$ cat config.mk
export PLATFORM = ihp-sg13g2
export DESIGN_NAME = fifo_ptr_ctrl_flat
export DESIGN_NICKNAME = d
export VERILOG_FILES = /design/src/rtl/fifo_ctrl_pkg.sv /design/src/rtl/fifo_ptr_ctrl_if.sv /design/src/rtl/fifo_flags.sv /design/src/rtl/fifo_ptr_ctrl.sv /design/src/flat_wrapper.sv
export SDC_FILE = /design/constraint.sdc
export NUM_CORES = 1
export LEC_CHECK = 0
export BUFFER_PORTS_ARGS = -buffer_cell sg13g2_buf_1
export CORE_MARGIN = 20
export CORE_UTILIZATION = 57
export DETAILED_ROUTE_END_ITERATION = 12
export PLACE_DENSITY_LB_ADDON = 0.25
export RECOVER_POWER = 25
export SLEW_MARGIN = 20
export SYNTH_ARGS = -nofsm -noshare
export SYNTH_HDL_FRONTEND = slang
export SYNTH_SLANG_ARGS = --single-unit
$ cat constraint.sdc
create_clock -name clk -period 2.53 [get_ports clk]
set_input_delay 0 -clock clk [delete_from_list [all_inputs] [get_ports clk]]
set_output_delay 0 -clock clk [all_outputs]
set_load 0.02 [all_outputs]
$ cat src/rtl/fifo_ctrl_pkg.sv
// Shared constants for the FIFO pointer controller, its flag logic and the attached memory.
package fifo_ctrl_pkg;

    localparam int PTR_WIDTH  = 3;
    localparam int DEPTH      = 1 << PTR_WIDTH;
    localparam int CNT_WIDTH  = PTR_WIDTH + 1;
    localparam int DATA_WIDTH = 10;

    typedef enum logic [2:0] {
        ST_RESET  = 3'd0,
        ST_INIT   = 3'd1,
        ST_IDLE   = 3'd2,
        ST_ACTIVE = 3'd3,
        ST_ERROR  = 3'd4
    } state_e;

endpackage

$ cat src/rtl/fifo_ptr_ctrl_if.sv
// Producer/consumer requests, thresholds and memory/status outputs of the FIFO pointer controller.
interface fifo_ptr_ctrl_if;
    import fifo_ctrl_pkg::*;

    logic                 push;
    logic                 pop;
    logic [CNT_WIDTH-1:0] thr_almost_full;
    logic [CNT_WIDTH-1:0] thr_almost_empty;
    logic                 wr_enable;
    logic                 rd_enable;
    logic [PTR_WIDTH-1:0] wr_ptr;
    logic [PTR_WIDTH-1:0] rd_ptr;
    logic [CNT_WIDTH-1:0] count;
    logic                 full;
    logic                 empty;
    logic                 almost_full;
    logic                 almost_empty;
    logic                 data_valid;
    logic                 overflow_err;
    logic                 underflow_err;
    logic [2:0]           state;

    modport master (
        output push, pop, thr_almost_full, thr_almost_empty,
        input  wr_enable, rd_enable, wr_ptr, rd_ptr, count, full, empty,
               almost_full, almost_empty, data_valid, overflow_err, underflow_err, state
    );

    modport slave (
        input  push, pop, thr_almost_full, thr_almost_empty,
        output wr_enable, rd_enable, wr_ptr, rd_ptr, count, full, empty,
               almost_full, almost_empty, data_valid, overflow_err, underflow_err, state
    );

endinterface

$ cat src/rtl/fifo_flags.sv
// Combinational occupancy flags; shared with the arbiter FIFOs downstream.
module fifo_flags
    import fifo_ctrl_pkg::*;
(
    input  logic [CNT_WIDTH-1:0] count_i,
    input  logic [CNT_WIDTH-1:0] thr_af_i,
    input  logic [CNT_WIDTH-1:0] thr_ae_i,
    output logic                 full_o,
    output logic                 empty_o,
    output logic                 almost_full_o,
    output logic                 almost_empty_o
);

    assign full_o         = (count_i == CNT_WIDTH'(DEPTH));
    assign empty_o        = (count_i == '0);
    assign almost_full_o  = (count_i >= thr_af_i);
    assign almost_empty_o = (count_i <= thr_ae_i);

endmodule

$ cat src/rtl/fifo_ptr_ctrl.sv
// Pointer/occupancy controller for an 8-entry FIFO memory with sticky overflow/underflow trapping.
//
// state     | meaning
// ----------+--------------------------------------------------
// ST_RESET  | held in reset, nothing accepted
// ST_INIT   | one cycle, almost-full/empty thresholds latched
// ST_IDLE   | operational, FIFO empty
// ST_ACTIVE | operational, FIFO holds at least one word
// ST_ERROR  | overflow or underflow seen, frozen until reset
module fifo_ptr_ctrl
    import fifo_ctrl_pkg::*;
(
    input logic            clk,
    input logic            reset,
    fifo_ptr_ctrl_if.slave bus
);

    state_e               state_q, state_d;
    logic [PTR_WIDTH-1:0] wr_ptr_q, wr_ptr_d;
    logic [PTR_WIDTH-1:0] rd_ptr_q, rd_ptr_d;
    logic [CNT_WIDTH-1:0] count_q, count_d;
    logic [CNT_WIDTH-1:0] thr_af_q, thr_af_d;
    logic [CNT_WIDTH-1:0] thr_ae_q, thr_ae_d;
    logic                 ovf_q, ovf_d;
    logic                 udf_q, udf_d;
    logic                 dv_q, dv_d;

    logic full, empty;
    logic in_op, push_acc, pop_acc, ovf_ev, udf_ev;

    fifo_flags u_flags (
        .count_i        (count_q),
        .thr_af_i       (thr_af_q),
        .thr_ae_i       (thr_ae_q),
        .full_o         (full),
        .empty_o        (empty),
        .almost_full_o  (bus.almost_full),
        .almost_empty_o (bus.almost_empty)
    );

    always_ff @(posedge clk) begin
        if (reset) begin
            state_q  <= ST_RESET;
            wr_ptr_q <= '0;
            rd_ptr_q <= '0;
            count_q  <= '0;
            thr_af_q <= CNT_WIDTH'(DEPTH);
            thr_ae_q <= '0;
            ovf_q    <= 1'b0;
            udf_q    <= 1'b0;
            dv_q     <= 1'b0;
        end else begin
            state_q  <= state_d;
            wr_ptr_q <= wr_ptr_d;
            rd_ptr_q <= rd_ptr_d;
            count_q  <= count_d;
            thr_af_q <= thr_af_d;
            thr_ae_q <= thr_ae_d;
            ovf_q    <= ovf_d;
            udf_q    <= udf_d;
            dv_q     <= dv_d;
        end
    end

    always_comb begin
        in_op    = (state_q == ST_IDLE) || (state_q == ST_ACTIVE);
        push_acc = in_op & bus.push & ~full;
        pop_acc  = in_op & bus.pop & ~empty;
        ovf_ev   = in_op & bus.push & full;
        udf_ev   = in_op & bus.pop & empty;

        state_d  = state_q;
        thr_af_d = thr_af_q;
        thr_ae_d = thr_ae_q;
        wr_ptr_d = wr_ptr_q + PTR_WIDTH'(push_acc);
        rd_ptr_d = rd_ptr_q + PTR_WIDTH'(pop_acc);
        count_d  = count_q + CNT_WIDTH'(push_acc) - CNT_WIDTH'(pop_acc);
        ovf_d    = ovf_q | ovf_ev;
        udf_d    = udf_q | udf_ev;
        dv_d     = pop_acc;

        case (state_q)
            ST_RESET: state_d = ST_INIT;
            ST_INIT: begin
                thr_af_d = bus.thr_almost_full;
                thr_ae_d = bus.thr_almost_empty;
                state_d  = ST_IDLE;
            end
            ST_IDLE, ST_ACTIVE: begin
                // The legal half of a mixed push+pop still lands before the trap.
                if (ovf_ev || udf_ev)
                    state_d = ST_ERROR;
                else if (count_d != '0)
                    state_d = ST_ACTIVE;
                else
                    state_d = ST_IDLE;
            end
            ST_ERROR: state_d = ST_ERROR;
            default:  state_d = ST_RESET;
        endcase
    end

    assign bus.wr_enable     = push_acc;
    assign bus.rd_enable     = pop_acc;
    assign bus.wr_ptr        = wr_ptr_q;
    assign bus.rd_ptr        = rd_ptr_q;
    assign bus.count         = count_q;
    assign bus.full          = full;
    assign bus.empty         = empty;
    assign bus.data_valid    = dv_q;
    assign bus.overflow_err  = ovf_q;
    assign bus.underflow_err = udf_q;
    assign bus.state         = state_q;

endmodule

$ cat src/flat_wrapper.sv
// flat-port wrapper written by rule: the top's interface ports become plain ports
module fifo_ptr_ctrl_flat import fifo_ctrl_pkg::*;
  (clk, reset, bus_push, bus_pop, bus_thr_almost_full, bus_thr_almost_empty, bus_wr_enable, bus_rd_enable, bus_wr_ptr, bus_rd_ptr, bus_count, bus_full, bus_empty, bus_almost_full, bus_almost_empty, bus_data_valid, bus_overflow_err, bus_underflow_err, bus_state);
  fifo_ptr_ctrl_if bus_i ();
  input logic clk;
  input logic reset;
  input wire logic [$bits(bus_i.push)-1:0] bus_push;
  input wire logic [$bits(bus_i.pop)-1:0] bus_pop;
  input wire logic [$bits(bus_i.thr_almost_full)-1:0] bus_thr_almost_full;
  input wire logic [$bits(bus_i.thr_almost_empty)-1:0] bus_thr_almost_empty;
  output wire logic [$bits(bus_i.wr_enable)-1:0] bus_wr_enable;
  output wire logic [$bits(bus_i.rd_enable)-1:0] bus_rd_enable;
  output wire logic [$bits(bus_i.wr_ptr)-1:0] bus_wr_ptr;
  output wire logic [$bits(bus_i.rd_ptr)-1:0] bus_rd_ptr;
  output wire logic [$bits(bus_i.count)-1:0] bus_count;
  output wire logic [$bits(bus_i.full)-1:0] bus_full;
  output wire logic [$bits(bus_i.empty)-1:0] bus_empty;
  output wire logic [$bits(bus_i.almost_full)-1:0] bus_almost_full;
  output wire logic [$bits(bus_i.almost_empty)-1:0] bus_almost_empty;
  output wire logic [$bits(bus_i.data_valid)-1:0] bus_data_valid;
  output wire logic [$bits(bus_i.overflow_err)-1:0] bus_overflow_err;
  output wire logic [$bits(bus_i.underflow_err)-1:0] bus_underflow_err;
  output wire logic [$bits(bus_i.state)-1:0] bus_state;
  assign bus_i.push = bus_push;
  assign bus_i.pop = bus_pop;
  assign bus_i.thr_almost_full = bus_thr_almost_full;
  assign bus_i.thr_almost_empty = bus_thr_almost_empty;
  assign bus_wr_enable = bus_i.wr_enable;
  assign bus_rd_enable = bus_i.rd_enable;
  assign bus_wr_ptr = bus_i.wr_ptr;
  assign bus_rd_ptr = bus_i.rd_ptr;
  assign bus_count = bus_i.count;
  assign bus_full = bus_i.full;
  assign bus_empty = bus_i.empty;
  assign bus_almost_full = bus_i.almost_full;
  assign bus_almost_empty = bus_i.almost_empty;
  assign bus_data_valid = bus_i.data_valid;
  assign bus_overflow_err = bus_i.overflow_err;
  assign bus_underflow_err = bus_i.underflow_err;
  assign bus_state = bus_i.state;
  fifo_ptr_ctrl u_core (.clk(clk), .reset(reset), .bus(bus_i));
endmodule
==> run_results.csv, run 1 <==
group,metric,value,unit
clock_network,h-tree-depth,2,
timing,tightest_slew,0.339,ns
die,coreArea,3890,sq um
timing,clock.fmax,729,MHz
die,io_pins,34,
synthesis,syn-mean-instance-area,16.8,sq um
clock_network,cts_buffers,5,
die,row_count,16,
worst_setup_path,crit_chain,"buf_1 > nand3b_1 > nor2_2 > nor2b_1 > mux2_1 > mux2_1",
die,die_h,105,um
global_routing,grt_usage,5.84,%
global_routing,grt_max_degree,9,
synthesis,syn_area,2390,sq um
status,outcome,"finished clean",
worst_hold_path,hold_path_class,"in -> reg",
timing,finalHoldViolCount,0,
worst_setup_path,critPathSlowestCell,"nand3b_1",
cells_and_area,multiInputGateArea,1040,sq um
timing,final.min_clock_period,1.37,ns
worst_setup_path,setup.worst_path.class,"reg -> reg",
synthesis,ys_warn_count,1,
global_routing,grt_pass1_wl,7.04,mm
clock_network,cts_sinks,24,
place,io_buffers,33,
clock_network,clk_path_buf_depth,2,
worst_setup_path,worstPathRequired,2.61,ns
worst_setup_path,r2r_setup_slack,1.16,ns
timing,fin_worst_skew,0.00724,ns
worst_setup_path,worstPathMaxFanout,8,
power,p_leak,79.2,nW
clock_network,clkTransAtPathRegs,0.07,ns
clock_network,root_buffer,"buf_2",
cells_and_area,layout.cells.non_filler,206,
worst_setup_path,slowest_delay,0.25,ns
timing,relSlewSlack,86.5,%
worst_setup_path,crit_top_cell,"mux2_1",
flow_run,max_cap_viol_count,0,
timing,setup_viol_count_final,0,
detailed_routing,final_antenna_net_count,0,
die,nWellTaps,0,
clock_network,post_cts_resized,0,
place,post-dp-hpwl,3.33,mm
global_routing,grt-ovfl-total,0,
cells_and_area,num_antenna_cells,0,
place,place_inst,199,
clock_network,cts_setup_buffers,0,
timing,tns,0,ns
timing,drv_fanout,0,
cells_and_area,area_growth,18.3,%
global_routing,grt_pass1_vias,1154,
detailed_routing,wl_per_cell,20.3,um
detailed_routing,drc_errors,0,
cells_and_area,drive_gt1_share,3.88,%
clock_network,tritoncts,"done",
cells_and_area,nets,220,
die,die_w,105,um
detailed_routing,wl,4.19,mm
worst_setup_path,worst-endpoint-arrival,1.45,ns
power,power,0.000839,W
place,place_congestion,0.510,
synthesis,ys_seq_elements,24,
cells_and_area,utilization,72.6,%
synthesis,synth_cells,142,
detailed_routing,dr.pass1.iters,4,
clock_network,clock_latency,0.20,ns
synthesis,synth_cell_types,30,
detailed_routing,via_count,1091,
timing,rsz0062_at_grt,"false",
global_routing,grt_antenna_before_repair,0,
worst_setup_path,endpoint_kind,"register",
worst_setup_path,crit_path_start_kind,"register",
cells_and_area,final-seq-area,1180,sq um
timing,fin_crit_sh,54.2,%
die,initial_core_util,61.4,%
power,ir_worst_vdd,2.31,mV
power,powerDensity,297,nW/um^2
timing,hold_ws,0.0244,ns
detailed_routing,first_iter_violations,95,
cells_and_area,nFillCells,180,
detailed_routing,viasPerCell,5.30,
die,die_area,11000,sq um
timing,drv_slew,0,
synthesis,yosysSeqAreaShare,49.2,%
clock_network,cts_hold_buf,2,
-- worst max-delay path: cells and delay by family (launching register included) --
family / cells / cell delay, ns
muxes: 2 / 0.31
DFF: 1 / 0.19
and+or+nand+nor: 3 / 0.63
buffers and inverters: 1 / 0.13
-- layout make-up --
type | count | share of cell area (%)
clock buffer | 5 | 1.61
timing repair buffer | 43 | 11.7
tie | 24 | 6.17
sequential | 24 | 41.6
inverter | 11 | 2.12
multi-input combinational | 99 | 36.8
-- through the flow --
step | area (sq um) | setup slack, ns
after detailed placement | 2750 | 1.24
final | 2830 | 1.16
after global routing | 2830 | 1.07
after floorplan | 2550 | 1.19
after CTS | 2830 | 1.17
after global placement | 2750 | 1.27
-- layout by cell type, fill, tap and decap left out, types with 2 or more instances in the layout --
| master | count |
|---|---|
| buf_1 | 41 |
| dfrbpq_1 | 24 |
| tiehi | 24 |
| nor2_1 | 21 |
| nor2b_1 | 11 |
| inv_1 | 11 |
| mux2_1 | 9 |
| a21oi_1 | 8 |
| nand2_1 | 6 |
| xnor2_1 | 6 |
| nor3_1 | 6 |
| buf_2 | 5 |
| nand2b_1 | 4 |
| nand3b_1 | 3 |
| o21ai_1 | 3 |
| a22oi_1 | 3 |
| xor2_1 | 3 |
| and2_1 | 2 |
| or2_1 | 2 |
| nor4_1 | 2 |
| nand3_1 | 2 |
| dlygate4sd3_1 | 2 |
-- metal layers --
metal   vias to the layer above  track usage, %  wire, um
Metal1                      590               -         -
Metal5                        -               0         0
Metal3                       22            9.07      1830
Metal2                      479            15.1      2280
Metal4                        0               0        81
-- registers in the layout, indices dropped and copies added (netlist names) --
name / flops
u_core.bus.state: 3
u_core.bus.overflow_err: 1
u_core.thr_af_q: 4
u_core.bus.underflow_err: 1
u_core.thr_ae_q: 4
u_core.bus.rd_ptr: 3
u_core.bus.count: 4
u_core.bus.wr_ptr: 3
u_core.bus.data_valid: 1
-- report_power, final --
group | internal (W) | total (W) | switching, W
Sequential | 0.000551 | 0.000568 | 0.0000172
Clock | 0.0000397 | 0.000116 | 0.0000762
Combinational | 0.0000705 | 0.000155 | 0.0000848
-- synthesized netlist by cell type (all sizes together) --
library cell | number | area, sq um
nand2b | 4 | 36.3
a21o | 1 | 12.7
nor2 | 22 | 163
xor2 | 3 | 43.5
and2 | 2 | 18.1
o21ai | 3 | 27.2
tiehi | 1 | 7.26
nand4 | 1 | 10.9
mux2 | 9 | 163
and4 | 1 | 14.5
nand2 | 6 | 43.5
a22oi | 3 | 32.5
inv | 11 | 59.9
dfrbpq | 24 | 1180
xnor2 | 6 | 87.1
nor3 | 6 | 54.4
or2 | 2 | 18.1
nor2b | 11 | 99.8
a21oi | 9 | 87.1
buf | 7 | 105
nand3 | 2 | 18.1
nor4 | 3 | 43.5
a221oi | 1 | 14.5
and3 | 1 | 12.7
nand3b | 3 | 38.1
-- cell families (layout without fill, tap and decap cells) --
kind of cell,Yosys count,after routing,synth area share (%)
xor+xnor,9,9,5.47
flops,24,24,49.2
simple gates,64,64,23.9
mux,9,9,6.84
compound gates,17,17,7.29
buf+inv,18,59,6.92
other cells,1,24,0.304
-- final timing paths --
kind,from,end,cells past startpoint
setup / recovery,u_core.bus.state[2],u_core.bus.count[1],6
hold / removal,bus_thr_almost_empty[2],u_core.thr_ae_q[2],4
setup reg to reg,u_core.bus.state[2],u_core.bus.count[1],6
hold reg to reg,u_core.bus.overflow_err,u_core.bus.overflow_err,2
(Power assumes the default switching activity.)
==> inputs of run 2 (changes only) <==
Settings changed: ABC_AREA set to 1, CORE_UTILIZATION 57 to 49.
Clock period 2.53 ns to 1.2 ns, I/O delays scaled along.
==> run 2 against run 1 <==
  * The flow now finishes with violations (setup timing)
  * Fmax grew 9.0%
  * Final cell count grew 24%
  * Wire length grew 14%
  * Critical endpoint is now u_core.bus.state[0]
  * First-iteration DRC count shrank 28%
==> run_results.csv, run 2 <==
group,metric,value,unit
timing,fin_worst_skew,0.00580,ns
worst_hold_path,worstHoldPathCells,3,
global_routing,grt_usage,5.75,%
detailed_routing,dr.pass1.iters,4,
place,postPlaceCellArea,2990,sq um
clock_network,cts_buffers,5,
detailed_routing,wl_metal3,1.90,mm
clock_network,cts_sinks,24,
power,powerDensity,955,nW/um^2
die,nWellTaps,0,
die,die_area,12100,sq um
worst_setup_path,worst-endpoint-arrival,1.34,ns
timing,rsz0062_at_grt,"true",
detailed_routing,dr_wl_metal4,82,um
clock_network,clk_path_buf_depth,2,
detailed_routing,viasPerCell,4.89,
worst_setup_path,worstPathMaxFanout,4,
synthesis,synth_mux_area_share,0,%
timing,tns,-0.110,ns
cells_and_area,finalInstanceArea,3160,sq um
timing,clock.fmax,795,MHz
clock_network,root_buffer,"buf_4",
die,row_count,17,
synthesis,synth_cell_types,23,
place,io_buffers,33,
cells_and_area,final_cell_mix,"buf_1 (58), inv_1 (24), tiehi (24)",
die,die_h,110,um
synthesis,synth-compound-area-share,12.6,%
power,power,0.00301,W
synthesis,synth_cells,167,
synthesis,synth_top_area_cell,"dfrbpq_1",
detailed_routing,wl_per_cell,18.6,um
worst_setup_path,slowest_delay,0.20,ns
synthesis,netlist.area_leader.share,48.8,%
worst_setup_path,setup.worst_path.class,"reg -> reg",
die,io_pins,34,
global_routing,grt-ovfl-total,0,
die,initial_core_util,53.9,%
clock_network,clkTransAtPathRegs,0.05,ns
detailed_routing,via_count,1252,
global_routing,grt_antenna_before_repair,0,
die,coreArea,4470,sq um
timing,hold_ws,0.0140,ns
timing,fin_crit_sh,105,%
timing,final.min_clock_period,1.26,ns
synthesis,synth-xor-area-share,1.81,%
power,swShare,33.0,%
detailed_routing,wl,4.76,mm
timing,relSlewSlack,93.4,%
detailed_routing,drc_errors,0,
synthesis,synth.most_common_cell,"inv_1",
power,p_leak,94.2,nW
global_routing,grt_pass1_wl,7.74,mm
status,outcome,"finished with violations",
detailed_routing,final_antenna_net_count,0,
detailed_routing,top_layer_used,"Metal4",
synthesis,syn_area,2410,sq um
timing,tightest_slew,0.165,ns
clock_network,tritoncts,"done",
power,ir_worst_vdd,14.1,mV
cells_and_area,area_growth,30.9,%
synthesis,synth-simple-area-share,28.7,%
cells_and_area,nets,269,
worst_setup_path,worstPathRequired,1.28,ns
timing,drv_slew,0,
die,die_w,110,um
worst_setup_path,crit_path_start_kind,"register",
worst_setup_path,reg2reg_depth,13,
timing,setup_ws,-0.0576,ns
synthesis,synth_comb_area_leader,"simple AND/OR/NAND/NOR gates",
power,intPower,0.00202,W
clock_network,clock_latency,0.19,ns
power,power_frac_seq,48.2,%
power,pwr-share-clk,11.1,%
worst_hold_path,hold_path_class,"in -> reg",
detailed_routing,first_iter_violations,68,
global_routing,grt_pass1_vias,1272,
timing,setup_viol_count_final,2,
timing,drv_fanout,0,
cells_and_area,num_antenna_cells,0,
status,failed_checks,"setup timing",
worst_setup_path,critPathSlowestCell,"dfrbpq_2",
synthesis,yosysSeqAreaShare,48.8,%
worst_setup_path,crit_chain,"inv_4 > nand2_2 > nor2b_2 > nor2b_2 > nand3_1 > nand2_2 > nand3_1 > nand2_1 > nand2_2 > nand2_2 > nand2_2 > nand2_2 > a21oi_2",
power,power_frac_comb,40.7,%
synthesis,yosys-top-cells-area,"dfrbpq_1 (49%), nand2_1 (7.2%), a21oi_1 (6.0%), inv_1 (5.9%), nand2_2 (5.4%)",
worst_setup_path,crit_top_cell,"nand2_2",
cells_and_area,drive_gt1_share,18.8,%
place,place_congestion,0.528,
timing,finalHoldViolCount,0,
synthesis,netlist_top_cells_count,"inv_1 (26), dfrbpq_1 (24), nand2_1 (24), a21oi_1 (16), nor2_1 (13)",
global_routing,grt_max_degree,9,
synthesis,syn-mean-instance-area,14.4,sq um
clock_network,h-tree-depth,2,
synthesis,ys_seq_elements,24,
synthesis,ys_warn_count,1,
worst_setup_path,endpoint_kind,"register",
place,post-dp-hpwl,3.94,mm
power,p_switching,0.000995,W
detailed_routing,wl_metal2,2.78,mm
synthesis,synth_ff_type,"dfrbpq_1",
cells_and_area,final_common_cell,"buf_1",
flow_run,max_cap_viol_count,0,
-- run 2: cell types whose count changed in the layout (fill, tap and decap cells not counted), moves of 9 or more --
cell | before | now
nand2_2 | 0 | 20
buf_1 | 41 | 58
inv_1 | 11 | 24
nand2_1 | 6 | 16
mux2_1 | 9 | 0
nor2_1 | 21 | 12
-- run 2: metal layers --
| layer | vias to the layer above | track usage, % |
|---|---|---|
| Metal5 | - | 0 |
| Metal4 | 0 | 0 |
| Metal3 | 19 | 8.47 |
| Metal2 | 526 | 15.4 |
| Metal1 | 707 | - |
-- run 2: power groups by stage --
| stage | registers, W | logic [W] | clock network, W |
|---|---|---|---|
| after floorplan | 0.00153 | 0.000749 | 0 |
| after global placement | 0.00146 | 0.00117 | 0 |
| after detailed placement | 0.00147 | 0.00120 | 0 |
| after CTS | 0.00145 | 0.00123 | 0.000341 |
| after global routing | 0.00147 | 0.00136 | 0.000373 |
| final | 0.00145 | 0.00123 | 0.000335 |
-- run 2: layout make-up --
cell class | instances | area, sq um
Fill cell | 245 | 1320
Sequential cell | 24 | 1190
Multi-Input combinational cell | 112 | 1070
Timing Repair Buffer | 62 | 481
Tie cell | 24 | 174
Inverter | 28 | 163
Clock buffer | 6 | 79.8
-- run 2: final timing paths --
path / end / slack (ns) / startpoint
worst max register to register: u_core.bus.state[0] / -0.06 / u_core.bus.state[2]
worst max-delay path: u_core.bus.state[0] / -0.06 / u_core.bus.state[2]
worst min register to register: u_core.bus.underflow_err / 0.30 / u_core.bus.underflow_err
worst min-delay path: u_core.thr_af_q[1] / 0.01 / bus_thr_almost_full[1]
-- run 2: critical path, delay by kind of cell, from the launching register on --
| kind | cells | cell delay, ns |
|---|---|---|
| buffers and inverters | 1 | 0.03 |
| AO/OA/AOI/OAI | 1 | 0.05 |
| flip-flops | 1 | 0.20 |
| AND/OR/NAND/NOR | 11 | 0.90 |
-- run 2: kinds of logic (layout without fill, tap and decap cells) --
| family | after synthesis | count (layout) |
|---|---|---|
| and+or+nand+nor | 77 | 77 |
| other | 1 | 24 |
| buffers and inverters | 30 | 96 |
| AOI/OAI and AO/OA | 32 | 32 |
| xor gates and xnor gates | 3 | 3 |
| DFF | 24 | 24 |
-- run 2: metrics by stage --
step           std cells  worst slack (ns)  utilization [%]
2_1_floorplan        190           -0.0833                -
3_3_place_gp         244          -0.00854             66.9
3_5_place_dp         244           -0.0507             66.9
4_1_cts              255           -0.0641             70.2
5_1_grt              256            -0.178             70.5
6_report             256           -0.0576             70.5
-- run 2: what timing repair did --
action	in CTS	in global routing
setup buffers	2	1
pin swaps	4	4
resized for setup	1	3
hold buffers	3	0
endpoints found under the hold margin	3	0
gates cloned	0	0
setup endpoints to repair	2	4
==> inputs of run 3 (changes only) <==
--- a/config.mk
+++ b/config.mk
@@ -13,5 +13,4 @@
 export PLACE_DENSITY_LB_ADDON = 0.25
 export RECOVER_POWER = 25
-export SLEW_MARGIN = 20
 export SYNTH_ARGS = -nofsm -noshare
 export SYNTH_HDL_FRONTEND = slang
==> constraint.sdc (replaced) <==
create_clock -name clk -period 1.2 [get_ports clk]
set_input_delay 0.36 -clock clk [delete_from_list [all_inputs] [get_ports clk]]
set_output_delay 0.36 -clock clk [all_outputs]
set_load 0.02 [all_outputs]
==> run 3 against run 2 <==
  * The flow still finishes with violations (setup timing)
  * Clock skew fell by 0.00055 ns
  * Count of clock-buffer cells in the layout decreased by 1
  * Worst setup slack got worse by 0.13 ns
  * Highest routed layer unchanged
  * Wire length up 23%
  * Power grew 13%
  * Global-route usage increased by 0.62 points
  * Sequential cell count is the same
  * Register-to-register slack got worse by 0.13 ns
  * Final area grew 12%
  * Fmax fell by 9.6%
  * Combinational power rose by 30%
  * Via count increased by 18%
==> run_results.csv, run 3 (synthesis gave the netlist of run 2 again) <==
group,metric,value,unit
die,die_h,110,um
power,ir_worst_vdd,16.3,mV
timing,drv_slew,0,
die,row_count,17,
worst_setup_path,worstPathRequired,1.28,ns
detailed_routing,viasPerCell,5.31,
clock_network,root_buffer,"buf_4",
place,post-dp-hpwl,4.12,mm
cells_and_area,num_antenna_cells,0,
worst_setup_path,r2r_setup_slack,-0.19,ns
cells_and_area,nFillCells,191,
worst_setup_path,worstReg2RegEnd,"u_core.bus.state[0]",
status,failed_checks,"setup timing",
timing,finalHoldViolCount,0,
worst_setup_path,crit_path_start_kind,"register",
worst_hold_path,worstHoldPathCells,2,
worst_setup_path,worstPathMaxFanout,5,
global_routing,grt_pass1_wl,8.65,mm
detailed_routing,dr.pass1.iters,4,
die,die_area,12100,sq um
timing,final.min_clock_period,1.39,ns
detailed_routing,wl_per_cell,21.2,um
timing,fin_worst_skew,0.00525,ns
timing,clock.fmax,719,MHz
cells_and_area,nets,292,
worst_hold_path,hp-start,"u_core.bus.underflow_err",
detailed_routing,via_count,1476,
detailed_routing,wl_metal3,2.23,mm
worst_hold_path,hold_path_class,"reg -> reg",
global_routing,grt_pass1_vias,1443,
detailed_routing,drc_errors,0,
power,p_leak,84.8,nW
status,outcome,"finished with violations",
timing,setup_ws,-0.190,ns
detailed_routing,wl_metal2,3.19,mm
global_routing,grt_max_degree,9,
worst_setup_path,setup.worst_path.class,"reg -> reg",
clock_network,h-tree-depth,2,
timing,tns,-1.17,ns
die,io_pins,34,
detailed_routing,final_antenna_net_count,0,
timing,rsz0062_at_grt,"true",
flow_run,max_cap_viol_count,0,
worst_setup_path,reg2reg_depth,12,
timing,drv_fanout,0,
global_routing,grt_usage,6.37,%
cells_and_area,final_cell_mix,"buf_1 (62), nand2_2 (24), tiehi (24)",
timing,setup_viol_count_final,11,
cells_and_area,layout.cells.non_filler,278,
detailed_routing,dr_wl_metal4,463,um
clock_network,cts_buffers,5,
power,powerDensity,963,nW/um^2
die,initial_core_util,53.9,%
clock_network,tritoncts,"done",
place,io_buffers,33,
cells_and_area,final_common_cell,"buf_1",
detailed_routing,wl,5.88,mm
clock_network,clock_latency,0.19,ns
clock_network,cts_sinks,24,
cells_and_area,drive_gt1_share,29.9,%
place,dp_slack,-0.242,ns
place,place_inst,253,
place,place_congestion,0.519,
worst_setup_path,endpoint_kind,"register",
clock_network,clk_path_buf_depth,2,
clock_network,clkTransAtPathRegs,0.05,ns
cells_and_area,area_growth,46.1,%
timing,fin_crit_sh,116,%
worst_setup_path,worst-endpoint-arrival,1.47,ns
timing,tightest_slew,0.204,ns
die,nWellTaps,0,
die,die_w,110,um
timing,relSlewSlack,91.9,%
die,coreArea,4470,sq um
timing,hold_ws,0.308,ns
power,power,0.00339,W
worst_hold_path,hold_end,"u_core.bus.underflow_err",
global_routing,grt_antenna_before_repair,0,
detailed_routing,first_iter_violations,156,
global_routing,grt-ovfl-total,0,
worst_setup_path,r2r_start,"u_core.bus.count[2]",
-- run 3: cell types whose count changed in the layout (fill, tap and decap cells not counted), sizes merged --
| cell | change |
|---|---|
| dlygate4sd3 | -3 |
| buf | +25 |
-- run 3: what timing repair did --
item	in CTS	in global routing
setup buffers	13	9
hold buffers	0	0
gates resized for setup	30	33
endpoints found under the setup margin	9	15
pin swaps	4	8
-- run 3: how the worst max path moves through the flow --
stage,endpoint,start,depth (start not counted)
2_1_floorplan,u_core.bus.state[0],bus_pop,12
3_3_place_gp,u_core.bus.state[0],bus_pop,13
3_5_place_dp,u_core.bus.state[0],bus_pop,14
4_1_cts,u_core.bus.state[0],u_core.bus.count[2],13
5_1_grt,u_core.bus.state[0],u_core.bus.count[2],13
6_report,u_core.bus.state[0],u_core.bus.count[2],12
-- run 3: stage by stage --
step	utilization [%]	area [sq um]
final	78.8	3520
after global routing	78.8	3520
after CTS	74.7	3340
after detailed placement	67.6	3020
after global placement	67.6	3020
after floorplan	-	2580
-- run 3: area by class of cell --
type                            count  area (sq um)  share of cell area, %
Clock buffer                        5          72.6                   2.06
Inverter                           28           183                   5.20
Multi-Input combinational cell    112          1120                   31.7
Sequential cell                    24          1180                   33.5
Tie cell                           24           174                   4.94
Timing Repair Buffer               85           795                   22.6
-- run 3: where the power goes --
group,total [W],switching (W),internal [W]
clock,0.000329,0.000175,0.000154
sequential,0.00146,0.0000922,0.00137
combinational,0.00160,0.000869,0.000736
total,0.00339,0.00114,0.00226
-- run 3: critical path, cell delays in order, from the launching register on --
cell,delay (ns)
dfrbpq_2,0.20
nor2_2,0.09
nand3_1,0.16
nand2_2,0.09
buf_1,0.09
xnor2_1,0.10
nor2b_2,0.11
nand3_1,0.14
nand3_1,0.09
nand2_2,0.07
nand2_2,0.04
nand2_2,0.04
a21oi_2,0.05
-- run 3: layer usage --
| metal | global-route usage (%) | share of wire [%] |
|---|---|---|
| Metal3 | 9.24 | 38 |
| Metal5 | 0 | 0 |
| Metal2 | 17.3 | 54 |
| Metal4 | 0 | 7.9 |
